==> src/rtl/seq_codes_dec_pipe_if.sv <==
// Handshake bundle for seq_codes_dec_pipe: a code/mode input channel and a
// decoded-result output channel, both val/rdy.
interface seq_codes_dec_pipe_if #(
    parameter int nbits = 2,
    parameter int nouts = 2 ** nbits
);
    // A transfer happens on a rising edge where val && rdy; the sender holds
    // its payload stable until that edge, and rdy never depends on val.
    logic             in_val;
    logic             in_rdy;
    logic [nbits-1:0] in_;
    logic [1:0]       mode;
    logic             out_val;
    logic             out_rdy;
    logic [nouts-1:0] out;
    logic             out_err;
    logic [1:0]       count;

    modport master (
        output in_val, in_, mode, out_rdy,
        input  in_rdy, out_val, out, out_err, count
    );

    modport slave (
        input  in_val, in_, mode, out_rdy,
        output in_rdy, out_val, out, out_err, count
    );
endinterface

==> src/rtl/seq_codes_dec_pipe.sv <==
// Binary-code decoder with four decode modes, decoding at enqueue time into a
// 2-entry val/rdy output queue; out-of-range codes are flagged with out_err.
module seq_codes_dec_pipe #(
    parameter int nbits = 2,
    parameter int nouts = 2 ** nbits
) (
    input  logic               clk,
    input  logic               reset,
    seq_codes_dec_pipe_if.slave io
);
    if (nbits < 1 || nbits > 8 || nouts < 2 || nouts > (1 << nbits)) begin : g_bad_params
        $error("seq_codes_dec_pipe: illegal nbits/nouts combination");
    end

    // Codes are widened by one bit so nouts itself and nouts-1-k are representable.
    typedef logic [nbits:0] code_t;
    localparam code_t NOUTS_W = code_t'(nouts);

    logic [nouts-1:0] data_q [2];
    logic [nouts-1:0] data_d [2];
    logic [1:0]       err_q, err_d;
    logic             head_q, head_d;
    logic             tail_q, tail_d;
    logic [1:0]       count_q, count_d;
    logic             started_q, started_d;

    logic             enq, deq;
    code_t            k_ext, rev_k, idx;
    logic [nouts-1:0] dec_val;
    logic             dec_err;

    // started_q keeps in_rdy low while reset is held and for no longer.
    assign io.in_rdy  = started_q && (count_q != 2'd2);
    assign io.out_val = (count_q != 2'd0);
    assign io.out     = io.out_val ? data_q[head_q] : '0;
    assign io.out_err = io.out_val ? err_q[head_q] : 1'b0;
    assign io.count   = count_q;

    assign enq = io.in_val && io.in_rdy;
    assign deq = io.out_val && io.out_rdy;

    always_comb begin
        k_ext   = {1'b0, io.in_};
        rev_k   = NOUTS_W - code_t'(1) - k_ext;
        dec_val = '0;
        dec_err = 1'b0;
        idx     = '0;
        if (k_ext >= NOUTS_W) begin
            dec_err = 1'b1;
        end else begin
            for (int i = 0; i < nouts; i++) begin
                idx = code_t'(i);
                case (io.mode)
                    2'b00:   dec_val[i] = (idx == k_ext);
                    2'b01:   dec_val[i] = (idx <= k_ext);
                    2'b10:   dec_val[i] = (idx != k_ext);
                    default: dec_val[i] = (idx == rev_k);
                endcase
            end
        end
    end

    always_comb begin
        data_d    = data_q;
        err_d     = err_q;
        head_d    = head_q ^ deq;
        tail_d    = tail_q ^ enq;
        count_d   = count_q;
        started_d = 1'b1;
        if (enq) begin
            data_d[tail_q] = dec_val;
            err_d[tail_q]  = dec_err;
        end
        if (enq && !deq) begin
            count_d = count_q + 2'd1;
        end else if (!enq && deq) begin
            count_d = count_q - 2'd1;
        end
    end

    always_ff @(posedge clk or negedge reset) begin
        if (!reset) begin
            data_q[0] <= '0;
            data_q[1] <= '0;
            err_q     <= '0;
            head_q    <= 1'b0;
            tail_q    <= 1'b0;
            count_q   <= 2'd0;
            started_q <= 1'b0;
        end else begin
            data_q[0] <= data_d[0];
            data_q[1] <= data_d[1];
            err_q     <= err_d;
            head_q    <= head_d;
            tail_q    <= tail_d;
            count_q   <= count_d;
            started_q <= started_d;
        end
    end
endmodule

==> src/flat_wrapper.sv <==
// flat-port wrapper written by rule: the top's interface ports become plain ports
module seq_codes_dec_pipe_flat 
#(
    parameter int nbits = 2,
    parameter int nouts = 2 ** nbits
)
  (clk, reset, io_in_val, io_in_, io_mode, io_out_rdy, io_in_rdy, io_out_val, io_out, io_out_err, io_count);
  seq_codes_dec_pipe_if #(.nbits(nbits), .nouts(nouts)) io_i ();
  input  logic clk;
  input  logic reset;
  input wire logic [$bits(io_i.in_val)-1:0] io_in_val;
  input wire logic [$bits(io_i.in_)-1:0] io_in_;
  input wire logic [$bits(io_i.mode)-1:0] io_mode;
  input wire logic [$bits(io_i.out_rdy)-1:0] io_out_rdy;
  output wire logic [$bits(io_i.in_rdy)-1:0] io_in_rdy;
  output wire logic [$bits(io_i.out_val)-1:0] io_out_val;
  output wire logic [$bits(io_i.out)-1:0] io_out;
  output wire logic [$bits(io_i.out_err)-1:0] io_out_err;
  output wire logic [$bits(io_i.count)-1:0] io_count;
  assign io_i.in_val = io_in_val;
  assign io_i.in_ = io_in_;
  assign io_i.mode = io_mode;
  assign io_i.out_rdy = io_out_rdy;
  assign io_in_rdy = io_i.in_rdy;
  assign io_out_val = io_i.out_val;
  assign io_out = io_i.out;
  assign io_out_err = io_i.out_err;
  assign io_count = io_i.count;
  seq_codes_dec_pipe #(.nbits(nbits), .nouts(nouts)) u_core (.clk(clk), .reset(reset), .io(io_i));
endmodule
==> config.mk <==
export PLATFORM = ihp-sg13g2
export DESIGN_NAME = seq_codes_dec_pipe_flat
export DESIGN_NICKNAME = d
export VERILOG_FILES = /design/src/rtl/seq_codes_dec_pipe_if.sv /design/src/rtl/seq_codes_dec_pipe.sv /design/src/flat_wrapper.sv
export SDC_FILE = /design/constraint.sdc
export NUM_CORES = 1
export LEC_CHECK = 0
export ABC_AREA = 1
export BUFFER_PORTS_ARGS = -buffer_cell sg13g2_buf_2
export CAP_MARGIN = 20
export CORE_AREA = 18 18 89 92
export DETAILED_ROUTE_END_ITERATION = 12
export DIE_AREA = 0 0 107 110
export PLACE_DENSITY = 0.45
export SYNTH_ARGS = -nofsm -noshare
export SYNTH_HDL_FRONTEND = slang
export SYNTH_SLANG_ARGS = --single-unit
==> constraint.sdc <==
create_clock -name clk -period 0.95 [get_ports clk]
set_input_delay 0.19 -clock clk [delete_from_list [all_inputs] [get_ports clk]]
set_output_delay 0.19 -clock clk [all_outputs]
set_load 0.01 [all_outputs]
==> impl_metrics.csv, run 1 <==
group,metric,value,unit
outcome,outcome,"finished clean",
placed_design,place_congestion,0.4674,
clocking,clockBufferDepth,2,
logic_synthesis,ys_types,19,
timing,fmax,1.092,GHz
flow_run,drv_cap,0,
routing,routedWlPerCell,18.54,um
layout,syn_to_final_growth,30.76,%
logic_synthesis,yosys.area.top_type,"dfrbpq_1",
critical_path,cp-start-kind,"flip-flop",
die,pin_count,17,
logic_synthesis,ys_seq_area_share,50.44,%
layout,register_area,740.3,um2
routing,drt-total-wl,2614,um
routing,drc,0,
timing,finalHoldViolCount,0,
timing,worst_pin_slew,0.1586,ns
power,p_sw_share,28.41,%
power,internal-power,1933,uW
layout,nets,150,
routing,drtPass1Iterations,3,
logic_synthesis,synth_top_area_share,50.44,%
grt,grt_pass1_wl,4024,um
critical_path,cp-end-kind,"output pin",
critical_path,worstPathArrival,0.73,ns
power,p_leak,0.2043,uW
timing,period_share,96.40,%
power,power_density,1418,mW/mm2
layout,diodes,0,
die,dieArea,0.01177,mm2
timing,max_slew_margin,93.67,%
layout,fin_cells,141,
clocking,cts_tree,"built",
die,fp.dieH,110,um
power,power,2701,uW
grt,overflow,0,
clocking,cts_sinks,15,
grt,grt_antenna_before_repair,0,
min_path,min_path_type,"input pin to flip-flop",
logic_synthesis,syn_area,0.001457,mm2
placed_design,place_inst,120,
logic_synthesis,synth_seq_cells,15,
grt,grtUsageTotal,3.356,%
clocking,cts-root-buf,"buf_4",
power,p_sw,767.3,uW
clocking,hold_buffers,0,
logic_synthesis,synth_commonest_cells,"nand2_1, dfrbpq_1, o21ai_1, inv_1",
logic_synthesis,yosysWarnings,1,
critical_path,criticalPathCategory,"flip-flop to output pin",
logic_synthesis,yosysMostFrequentCell,"nand2_1",
timing,period_needed,0.9158,ns
layout,multi_input_comb_area,644.1,um2
timing,clock-skew-final,0.001912,ns
die,rows,19,
die,die_w,107,um
logic_synthesis,syn_avg_cell_area,14.87,um2
die,core_area,0.005068,mm2
timing,setup_tns,0,ns
die,n_tap_cell,0,
placed_design,portBuffers,16,
logic_synthesis,syn-num-nets,106,
grt,grt_max_degree,9,
timing,finalSetupViolCount,0,
critical_path,crit_fanout,8,
routing,drt_iter0_markers,21,
logic_synthesis,synthTopCellsByArea,"dfrbpq_1, o21ai_1, nand2_1, a21oi_1, inv_1",
grt,grt_pass1_vias,712,
logic_synthesis,syn_inst,98,
critical_path,cp.required,0.76,ns
clocking,cts_made_buffers,5,
routing,vias,709,
clocking,cts.htree.levels,2,
placed_design,dp_hpwl,1918,um
layout,fill_cells,340,
power,p_comb_share,38.7,%
layout,drive_above_1_share,31.91,%
power,p_clk_share,12.7,%
placed_design,dp_slack,0.008342,ns
clocking,clock_latency,0.18,ns
timing,worst_slack,0.03424,ns
logic_synthesis,synth-main-ff-cell,"dfrbpq_1",
power,max-vdd-ir-drop,8.245,mV
clocking,path_clk_slew,0.03,ns
routing,ant_nets,0,
die,start_util,28.75,%
routing,via_per_inst,5.028,
power,pwr-share-seq,48.5,%
timing,drv_fanout,0,
timing,rsz0062_at_grt,"yes",
timing,slew_violations,0,
final timing paths:
| path | to | cells after the start | from | slack, ns |
|---|---|---|---|---|
| max | io_out[3] | 5 | u_core.head_q | 0.03 |
| min reg2reg | u_core.err_q[0] | 2 | u_core.err_q[0] | 0.27 |
| max reg2reg | u_core.data_q[3] | 6 | u_core.io.count[0] | 0.04 |
| min | u_core.head_q | 3 | io_out_rdy | 0.21 |
| min in group asynchronous | u_core.started_q | 1 | reset | 0.26 |
| max in group asynchronous | u_core.data_q[4] | 2 | reset | 0.51 |
metal layers:
| layer | vias to the layer above | GRT usage [%] | wire, um |
|---|---|---|---|
| Metal1 | 410 | - | - |
| Metal2 | 294 | 8.134 | 1511 |
| Metal3 | 5 | 5.518 | 1080 |
| Metal4 | 0 | 0 | 22 |
| Metal5 | - | 0 | 0 |
worst max-delay path, stage by stage (launching register included):
cell,delay (ns)
dfrbpq_2,0.20
inv_4,0.03
buf_8,0.08
o21ai_1,0.11
a21oi_2,0.05
buf_2,0.09
cells in the final DEF, fill, tap and decap left out, types with 2 or more instances in the layout:
cell / instances
o21ai_1: 14
xnor2_1: 4
buf_2: 21
nand2_2: 4
inv_4: 3
a21oi_1: 6
nor2_1: 6
nand2_1: 15
nor2_2: 3
buf_1: 15
mux2_1: 3
nand2b_1: 2
dfrbpq_2: 3
a21oi_2: 2
inv_1: 13
buf_4: 6
nand3_1: 4
dfrbpq_1: 12
registers in the layout, indices dropped and copies added (netlist names):
signal,flops
u_core.data_q,8
u_core.head_q,1
u_core.err_q,2
u_core.started_q,1
u_core.tail_q,1
u_core.io.count,2
cell families after synthesis:
family | after synthesis | share of synthesized area, %
xor gates and xnor gates | 4 | 3.985
AOI/OAI and AO/OA | 22 | 13.70
muxes | 3 | 3.736
other | 1 | 0.4981
and+or+nand+nor | 37 | 20.55
DFF | 15 | 50.44
buffers and inverters | 16 | 7.098
area by class of cell:
| type | instances | area share (%) |
|---|---|---|
| tie | 1 | 0.3810 |
| inverter | 15 | 5.143 |
| multi-input combinational | 66 | 33.81 |
| clock inverter | 1 | 0.2857 |
| sequential | 15 | 38.86 |
| timing repair buffer | 38 | 17.71 |
| clock buffer | 5 | 3.810 |
power by group through the flow:
stage / Sequential, uW / Clock (uW) / Combinational, uW
after floorplan: 1300 / 0 / 501
after CTS: 1310 / 349 / 910
after global placement: 1300 / 0 / 852
after detailed placement: 1300 / 0 / 850
after global routing: 1330 / 380 / 1170
final: 1310 / 344 / 1050
per-stage QoR:
step | util (%) | instance area (um2) | hold WS, ns
after global routing | 37.59 | 1905 | 0.2173
final | 37.59 | 1905 | 0.2141
after floorplan | - | 1457 | 0.2545
after CTS | 34.91 | 1769 | 0.2087
after global placement | 32.62 | 1653 | 0.2665
after detailed placement | 32.62 | 1653 | 0.2685
repair_timing:
action	in CTS	in global routing
gates resized for setup	7	12
setup buffers	2	13
setup endpoints to repair	5	12
cloned	0	0
pin swaps	0	3
Power figures use the tool's default switching activity.
==> inputs of run 2 (changes only) <==
--- a/config.mk
+++ b/config.mk
@@ -8,10 +8,10 @@
 export ABC_AREA = 1
 export BUFFER_PORTS_ARGS = -buffer_cell sg13g2_buf_2
 export CAP_MARGIN = 20
-export CORE_AREA = 18 18 89 92
+export CORE_AREA = 18 18 81 84
 export DETAILED_ROUTE_END_ITERATION = 12
-export DIE_AREA = 0 0 107 110
-export PLACE_DENSITY = 0.45
+export DIE_AREA = 0 0 99 102
+export PLACE_DENSITY = 0.55
 export SYNTH_ARGS = -nofsm -noshare
 export SYNTH_HDL_FRONTEND = slang
 export SYNTH_SLANG_ARGS = --single-unit
==> run 2 against run 1 <==
- the run now ends with negative setup slack unresolved
- largest power group unchanged
- first-iteration DRC count increased to 2.5 times the previous value
- worst hold slack improved by 0.052 ns
- cell count decreased by 0.71%
- sequential power about the same
- via count increased by 2.7%
- sequential share of layout area decreased by 1.1 points
- total power decreased by 0.34%
- combinational power increased by 9%
- register-to-register slack got worse by 0.08 ns
- global-route usage increased by 0.49 points
- clock skew increased by 0.0056 ns
- core utilization increased by 11 points
==> impl_metrics.csv, run 2 (synthesis results as in run 1) <==
group,metric,value,unit
outcome,outcome,"complete, but fails checks",
outcome,violations,"negative setup slack",
placed_design,portBuffers,16,
min_path,min_path_type,"input pin to asynchronous set/reset pin",
layout,drive_above_1_share,36.43,%
layout,diodes,0,
timing,max_slew_margin,92.60,%
die,pin_count,17,
placed_design,place_congestion,0.4861,
timing,finalHoldViolCount,0,
die,die_w,99,um
placed_design,dpl_cell_area,0.001669,mm2
clocking,path_clk_slew,0.05,ns
routing,drt_iter0_markers,53,
layout,fin_cells,140,
layout,layout_commonest_cell,"buf_2",
timing,worst_slack,-0.03700,ns
critical_path,setup.worst_path.end,"u_core.io.count[0]",
layout,largest_reg_flops,8,
power,p_leak,0.1373,uW
die,start_util,36.33,%
clocking,cts_tree,"built",
grt,overflow,0,
critical_path,cp-start-kind,"flip-flop",
critical_path,r2r-start,"u_core.io.count[0]",
clocking,cts_made_buffers,5,
routing,vias,728,
power,power_density,1376,mW/mm2
die,core_area,0.004010,mm2
die,fp.dieH,102,um
layout,nets,149,
timing,period_share,103.9,%
placed_design,dp_hpwl,1964,um
layout,top_register,"u_core.data_q",
routing,ant_nets,0,
routing,drtPass1Iterations,5,
die,n_tap_cell,0,
clocking,clockBufferDepth,2,
grt,grt_pass1_wl,4132,um
power,max-vdd-ir-drop,6.229,mV
timing,clock-skew-final,0.007491,ns
grt,grt_antenna_before_repair,0,
routing,wl_metal4,42,um
grt,grt_pass1_vias,720,
grt,grt_max_degree,9,
layout,design_area,0.001956,mm2
routing,routedWlPerCell,18.66,um
timing,fmax,1.013,GHz
placed_design,dp_slack,-0.01796,ns
layout,syn_to_final_growth,34.25,%
clocking,clock_latency,0.18,ns
critical_path,criticalPathCategory,"flip-flop to flip-flop",
routing,via_per_inst,5.200,
timing,period_needed,0.9870,ns
timing,setup_tns,-0.1421,ns
clocking,cts_sinks,15,
grt,grtUsagemetal2,9.685,%
layout,fill_cells,260,
critical_path,worstPathArrival,1.05,ns
grt,use_metal4,0,%
grt,use_metal3,6.057,%
routing,drt-metal2-wl,1529,um
routing,wl_metal3,1040,um
placed_design,place_inst,121,
timing,fin_hold_ws,0.2658,ns
timing,worst_pin_slew,0.1855,ns
layout,final_cell_mix,"buf_2, o21ai_1, buf_1",
die,dieArea,0.01010,mm2
clocking,cts.htree.levels,2,
grt,grtUsageTotal,3.849,%
critical_path,crit_path_start,"u_core.io.count[0]",
critical_path,crit_fanout,7,
critical_path,reg2reg_slack,-0.04,ns
timing,rsz0062_at_grt,"yes",
critical_path,ff2ff_path_depth,9,
clocking,cts-root-buf,"buf_2",
critical_path,cp-end-kind,"flip-flop",
die,rows,17,
timing,slew_violations,0,
flow_run,drv_cap,0,
routing,drt-total-wl,2613,um
grt,grt.busiest_layer,"Metal2",
timing,drv_fanout,0,
critical_path,rr_endpoint,"u_core.io.count[0]",
critical_path,cp.required,1.01,ns
timing,finalSetupViolCount,8,
routing,drc,0,
## run 2: cell count changes in the layout (fill, tap and decap cells not counted), sizes merged
cell,change
buf,-1
## run 2: report_power, final
group          total (uW)  internal, uW  switching (uW)
clock network         245           107             138
logic                1140           600             539
registers            1310          1200             104
## run 2: timing repair
item                                    CTS  global route
endpoints found under the setup margin    8            19
pin swaps                                 1             4
gates resized for setup                  10            16
hold buffers                              0             0
setup buffers                             6             9
## run 2: cell type report
class,count,area (um2),share of cell area (%)
Tie cell,1,7.258,0.3711
Timing Repair Buffer,37,388.3,19.85
Multi-Input combinational cell,66,669.5,34.23
Inverter,15,101.6,5.195
Clock buffer,5,45.36,2.319
Sequential cell,15,738.5,37.76
Clock inverter,1,5.443,0.2783
## run 2: worst max-delay path, cell delays in order (launching register included)
cell      delay, ns
dfrbpq_2       0.21
buf_8          0.08
nor2_2         0.04
inv_4          0.05
buf_1          0.09
buf_8          0.07
nand2_2        0.07
nand2b_2       0.13
nand2_2        0.05
xnor2_1        0.09
## run 2: how the worst min path moves through the flow
stage | endpoint | depth (start not counted)
3_5_place_dp | u_core.err_q[0] | 2
6_report | u_core.io.count[1] | 1
2_1_floorplan | u_core.err_q[0] | 2
3_3_place_gp | u_core.err_q[0] | 2
5_1_grt | u_core.io.count[1] | 1
4_1_cts | u_core.head_q | 3
## run 2: metal layers
metal	part of all wire, %	vias to the layer above
Metal1	-	406
Metal3	40	6
Metal5	0	-
Metal2	59	316
Metal4	1.6	0
## run 2: stage by stage
step           utilization (%)  power [uW]
2_1_floorplan                -        1804
3_3_place_gp             41.63        2133
3_5_place_dp             41.63        2145
4_1_cts                  44.84        2507
5_1_grt                  48.78        2870
6_report                 48.78        2692
==> inputs of run 3 (changes only) <==
--- a/config.mk
+++ b/config.mk
@@ -5,13 +5,13 @@
 export SDC_FILE = /design/constraint.sdc
 export NUM_CORES = 1
 export LEC_CHECK = 0
-export ABC_AREA = 1
+export ABC_AREA = 0
 export BUFFER_PORTS_ARGS = -buffer_cell sg13g2_buf_2
 export CAP_MARGIN = 20
 export CORE_AREA = 18 18 81 84
 export DETAILED_ROUTE_END_ITERATION = 12
 export DIE_AREA = 0 0 99 102
-export PLACE_DENSITY = 0.55
+export PLACE_DENSITY = 0.56
 export SYNTH_ARGS = -nofsm -noshare
 export SYNTH_HDL_FRONTEND = slang
 export SYNTH_SLANG_ARGS = --single-unit
==> run 3 against run 2 <==
- the run now ends clean
- design area is 6.6% lower
- count of clock-buffer cells in the layout unchanged
- via count decreased by 7.1%
- area after synthesis is 1.2% higher
- non-clock buffer count decreased by 8
- clock skew down 0.0035 ns
- die area unchanged
- cell count decreased by 14%
- worst hold slack worse by 0.040 ns
- routed wire length shrank 3.1%
- worst setup slack better by 0.085 ns
- largest cell class unchanged
- largest power group unchanged
==> impl_metrics.csv, run 3 <==
group,metric,value,unit
logic_synthesis,synth_top_area_share,49.82,%
placed_design,portBuffers,16,
power,power,2163,uW
min_path,min_path_type,"input pin to asynchronous set/reset pin",
layout,top_register,"u_core.data_q",
die,die_w,99,um
layout,fill_cells,246,
logic_synthesis,ys_seq_area_share,49.82,%
critical_path,cp-start-kind,"flip-flop",
logic_synthesis,syn_area,0.001475,mm2
logic_synthesis,yosysMostFrequentCell,"dfrbpq_1",
logic_synthesis,synth_compound_area_share,10.46,%
critical_path,setup.worst_path.end,"io_out[3]",
critical_path,crit_fanout,8,
routing,drt-total-wl,2533,um
layout,final_cell_mix,"buf_2, dfrbpq_1, nand2_1",
timing,period_needed,0.9023,ns
die,rows,17,
power,power_density,1184,mW/mm2
grt,overflow,0,
layout,syn_to_final_growth,23.86,%
layout,layout_commonest_cell,"buf_2",
outcome,outcome,"finished clean",
layout,drive_above_1_share,31.40,%
timing,clock-skew-final,0.004033,ns
timing,slew_violations,0,
logic_synthesis,yosysWarnings,1,
critical_path,worstPathArrival,0.71,ns
die,fp.dieH,102,um
routing,drtPass1Iterations,4,
critical_path,rr_endpoint,"u_core.data_q[4]",
routing,drt_iter0_markers,36,
logic_synthesis,synth-xor-area-share,1.968,%
critical_path,cp.required,0.76,ns
critical_path,cp-end-kind,"output pin",
die,start_util,36.79,%
timing,max_slew_margin,92.71,%
timing,worst_pin_slew,0.1828,ns
placed_design,place_congestion,0.4549,
timing,finalSetupViolCount,0,
logic_synthesis,ys_types,23,
timing,fin_hold_ws,0.2258,ns
clocking,cts.htree.levels,2,
flow_run,drv_cap,0,
grt,grtUsageTotal,3.682,%
logic_synthesis,syn-num-nets,97,
clocking,clockBufferDepth,2,
logic_synthesis,synth_comb_area_leader,"simple AND/OR/NAND/NOR gates",
layout,diodes,0,
grt,grt_antenna_before_repair,0,
die,dieArea,0.01010,mm2
placed_design,dp_hpwl,1983,um
logic_synthesis,synth_seq_cells,15,
grt,grt_pass1_vias,687,
clocking,cts_tree,"built",
routing,via_per_inst,5.587,
timing,rsz0062_at_grt,"yes",
critical_path,ff2ff_path_depth,5,
clocking,cts_made_buffers,5,
logic_synthesis,yosys.area.top_type,"dfrbpq_1",
logic_synthesis,yosys.area_share.simple,24.23,%
power,p_leak,0.1475,uW
critical_path,r2r-start,"u_core.io.count[1]",
die,n_tap_cell,0,
logic_synthesis,synthTopCellsByArea,"dfrbpq_1, mux2_1, a21oi_1, nand2b_1, nand2_1",
timing,period_share,94.98,%
logic_synthesis,yosys-mux-area-fraction,9.840,%
logic_synthesis,synth-main-ff-cell,"dfrbpq_1",
clocking,cts-root-buf,"buf_2",
clocking,path_clk_slew,0.05,ns
critical_path,reg2reg_slack,0.07,ns
logic_synthesis,syn_avg_cell_area,16.57,um2
power,max-vdd-ir-drop,4.932,mV
clocking,cts_sinks,15,
timing,worst_slack,0.04769,ns
critical_path,criticalPathCategory,"flip-flop to output pin",
timing,fmax,1.108,GHz
critical_path,crit_path_start,"u_core.head_q",
layout,nets,130,
routing,ant_nets,0,
die,pin_count,17,
clocking,clock_latency,0.18,ns
logic_synthesis,synth_commonest_cells,"dfrbpq_1, nand2_1, a21oi_1, nand2b_1, mux2_1",
placed_design,dp_slack,0.03801,ns
routing,vias,676,
logic_synthesis,syn_inst,89,
routing,routedWlPerCell,20.93,um
timing,finalHoldViolCount,0,
layout,largest_reg_flops,8,
grt,grt_pass1_wl,4010,um
die,core_area,0.004010,mm2
timing,drv_fanout,0,
routing,drc,0,
grt,grt_max_degree,9,
run 3: worst max-delay path, stage by stage (launching register included):
cell      delay, ns
dfrbpq_2       0.20
buf_8          0.08
nand2b_1       0.08
a21oi_1        0.08
buf_2          0.10
run 3: kinds of logic after synthesis:
logic type                count (synthesis)
buffers and inverters                     6
muxes                                     8
DFF                                      15
xor gates and xnor gates                  2
AOI/OAI and AO/OA                        16
and+or+nand+nor                          41
other                                     1
run 3: per-layer routing:
metal	wire length, um	up-vias	GRT usage [%]
Metal1	-	374	-
Metal2	1382	296	8.745
Metal3	1130	6	6.206
Metal4	20	0	0
Metal5	0	-	0
run 3: worst min path at each step:
stage / to / startpoint / slack, ns / depth (start not counted)
floorplan: u_core.err_q[1] / u_core.err_q[1] / 0.25 / 1
global placement: u_core.err_q[1] / u_core.err_q[1] / 0.27 / 1
detailed placement: u_core.err_q[1] / u_core.err_q[1] / 0.27 / 1
CTS: u_core.io.count[1] / reset / 0.23 / 1
global route: u_core.io.count[1] / reset / 0.22 / 1
finish: u_core.io.count[1] / reset / 0.23 / 1
run 3: area by class of cell:
cell class              count  area [um2]  area share (%)
repair buffers             29       299.4           16.39
clock buffers               5       45.36           2.483
clock inverters             1       5.443          0.2979
multi-input cells          67       711.2           38.93
inverters                   3       18.14          0.9930
flip-flops and latches     15       740.3           40.52
tie cells                   1       7.258          0.3972
run 3: timing repair:
| action | in CTS | in global routing |
|---|---|---|
| hold buffers | 0 | 0 |
| gates resized for setup | 2 | 9 |
| pin swaps | 0 | 6 |
| setup endpoints to repair | 6 | 11 |
| setup buffers | 1 | 3 |
run 3: report_power, final:
group	internal, uW	total, uW	switching (uW)
logic	399	668	269
clock network	107	241	134
registers	1160	1250	89.8
run 3: metrics by stage:
step	area, um2	TNS [ns]	util, %	std cells
after floorplan	1475	0	-	89
after detailed placement	1680	0	41.90	111
after global routing	1827	-0.02619	45.57	121
after CTS	1745	0	43.53	118
after global placement	1680	0	41.90	111
final	1827	0	45.57	121
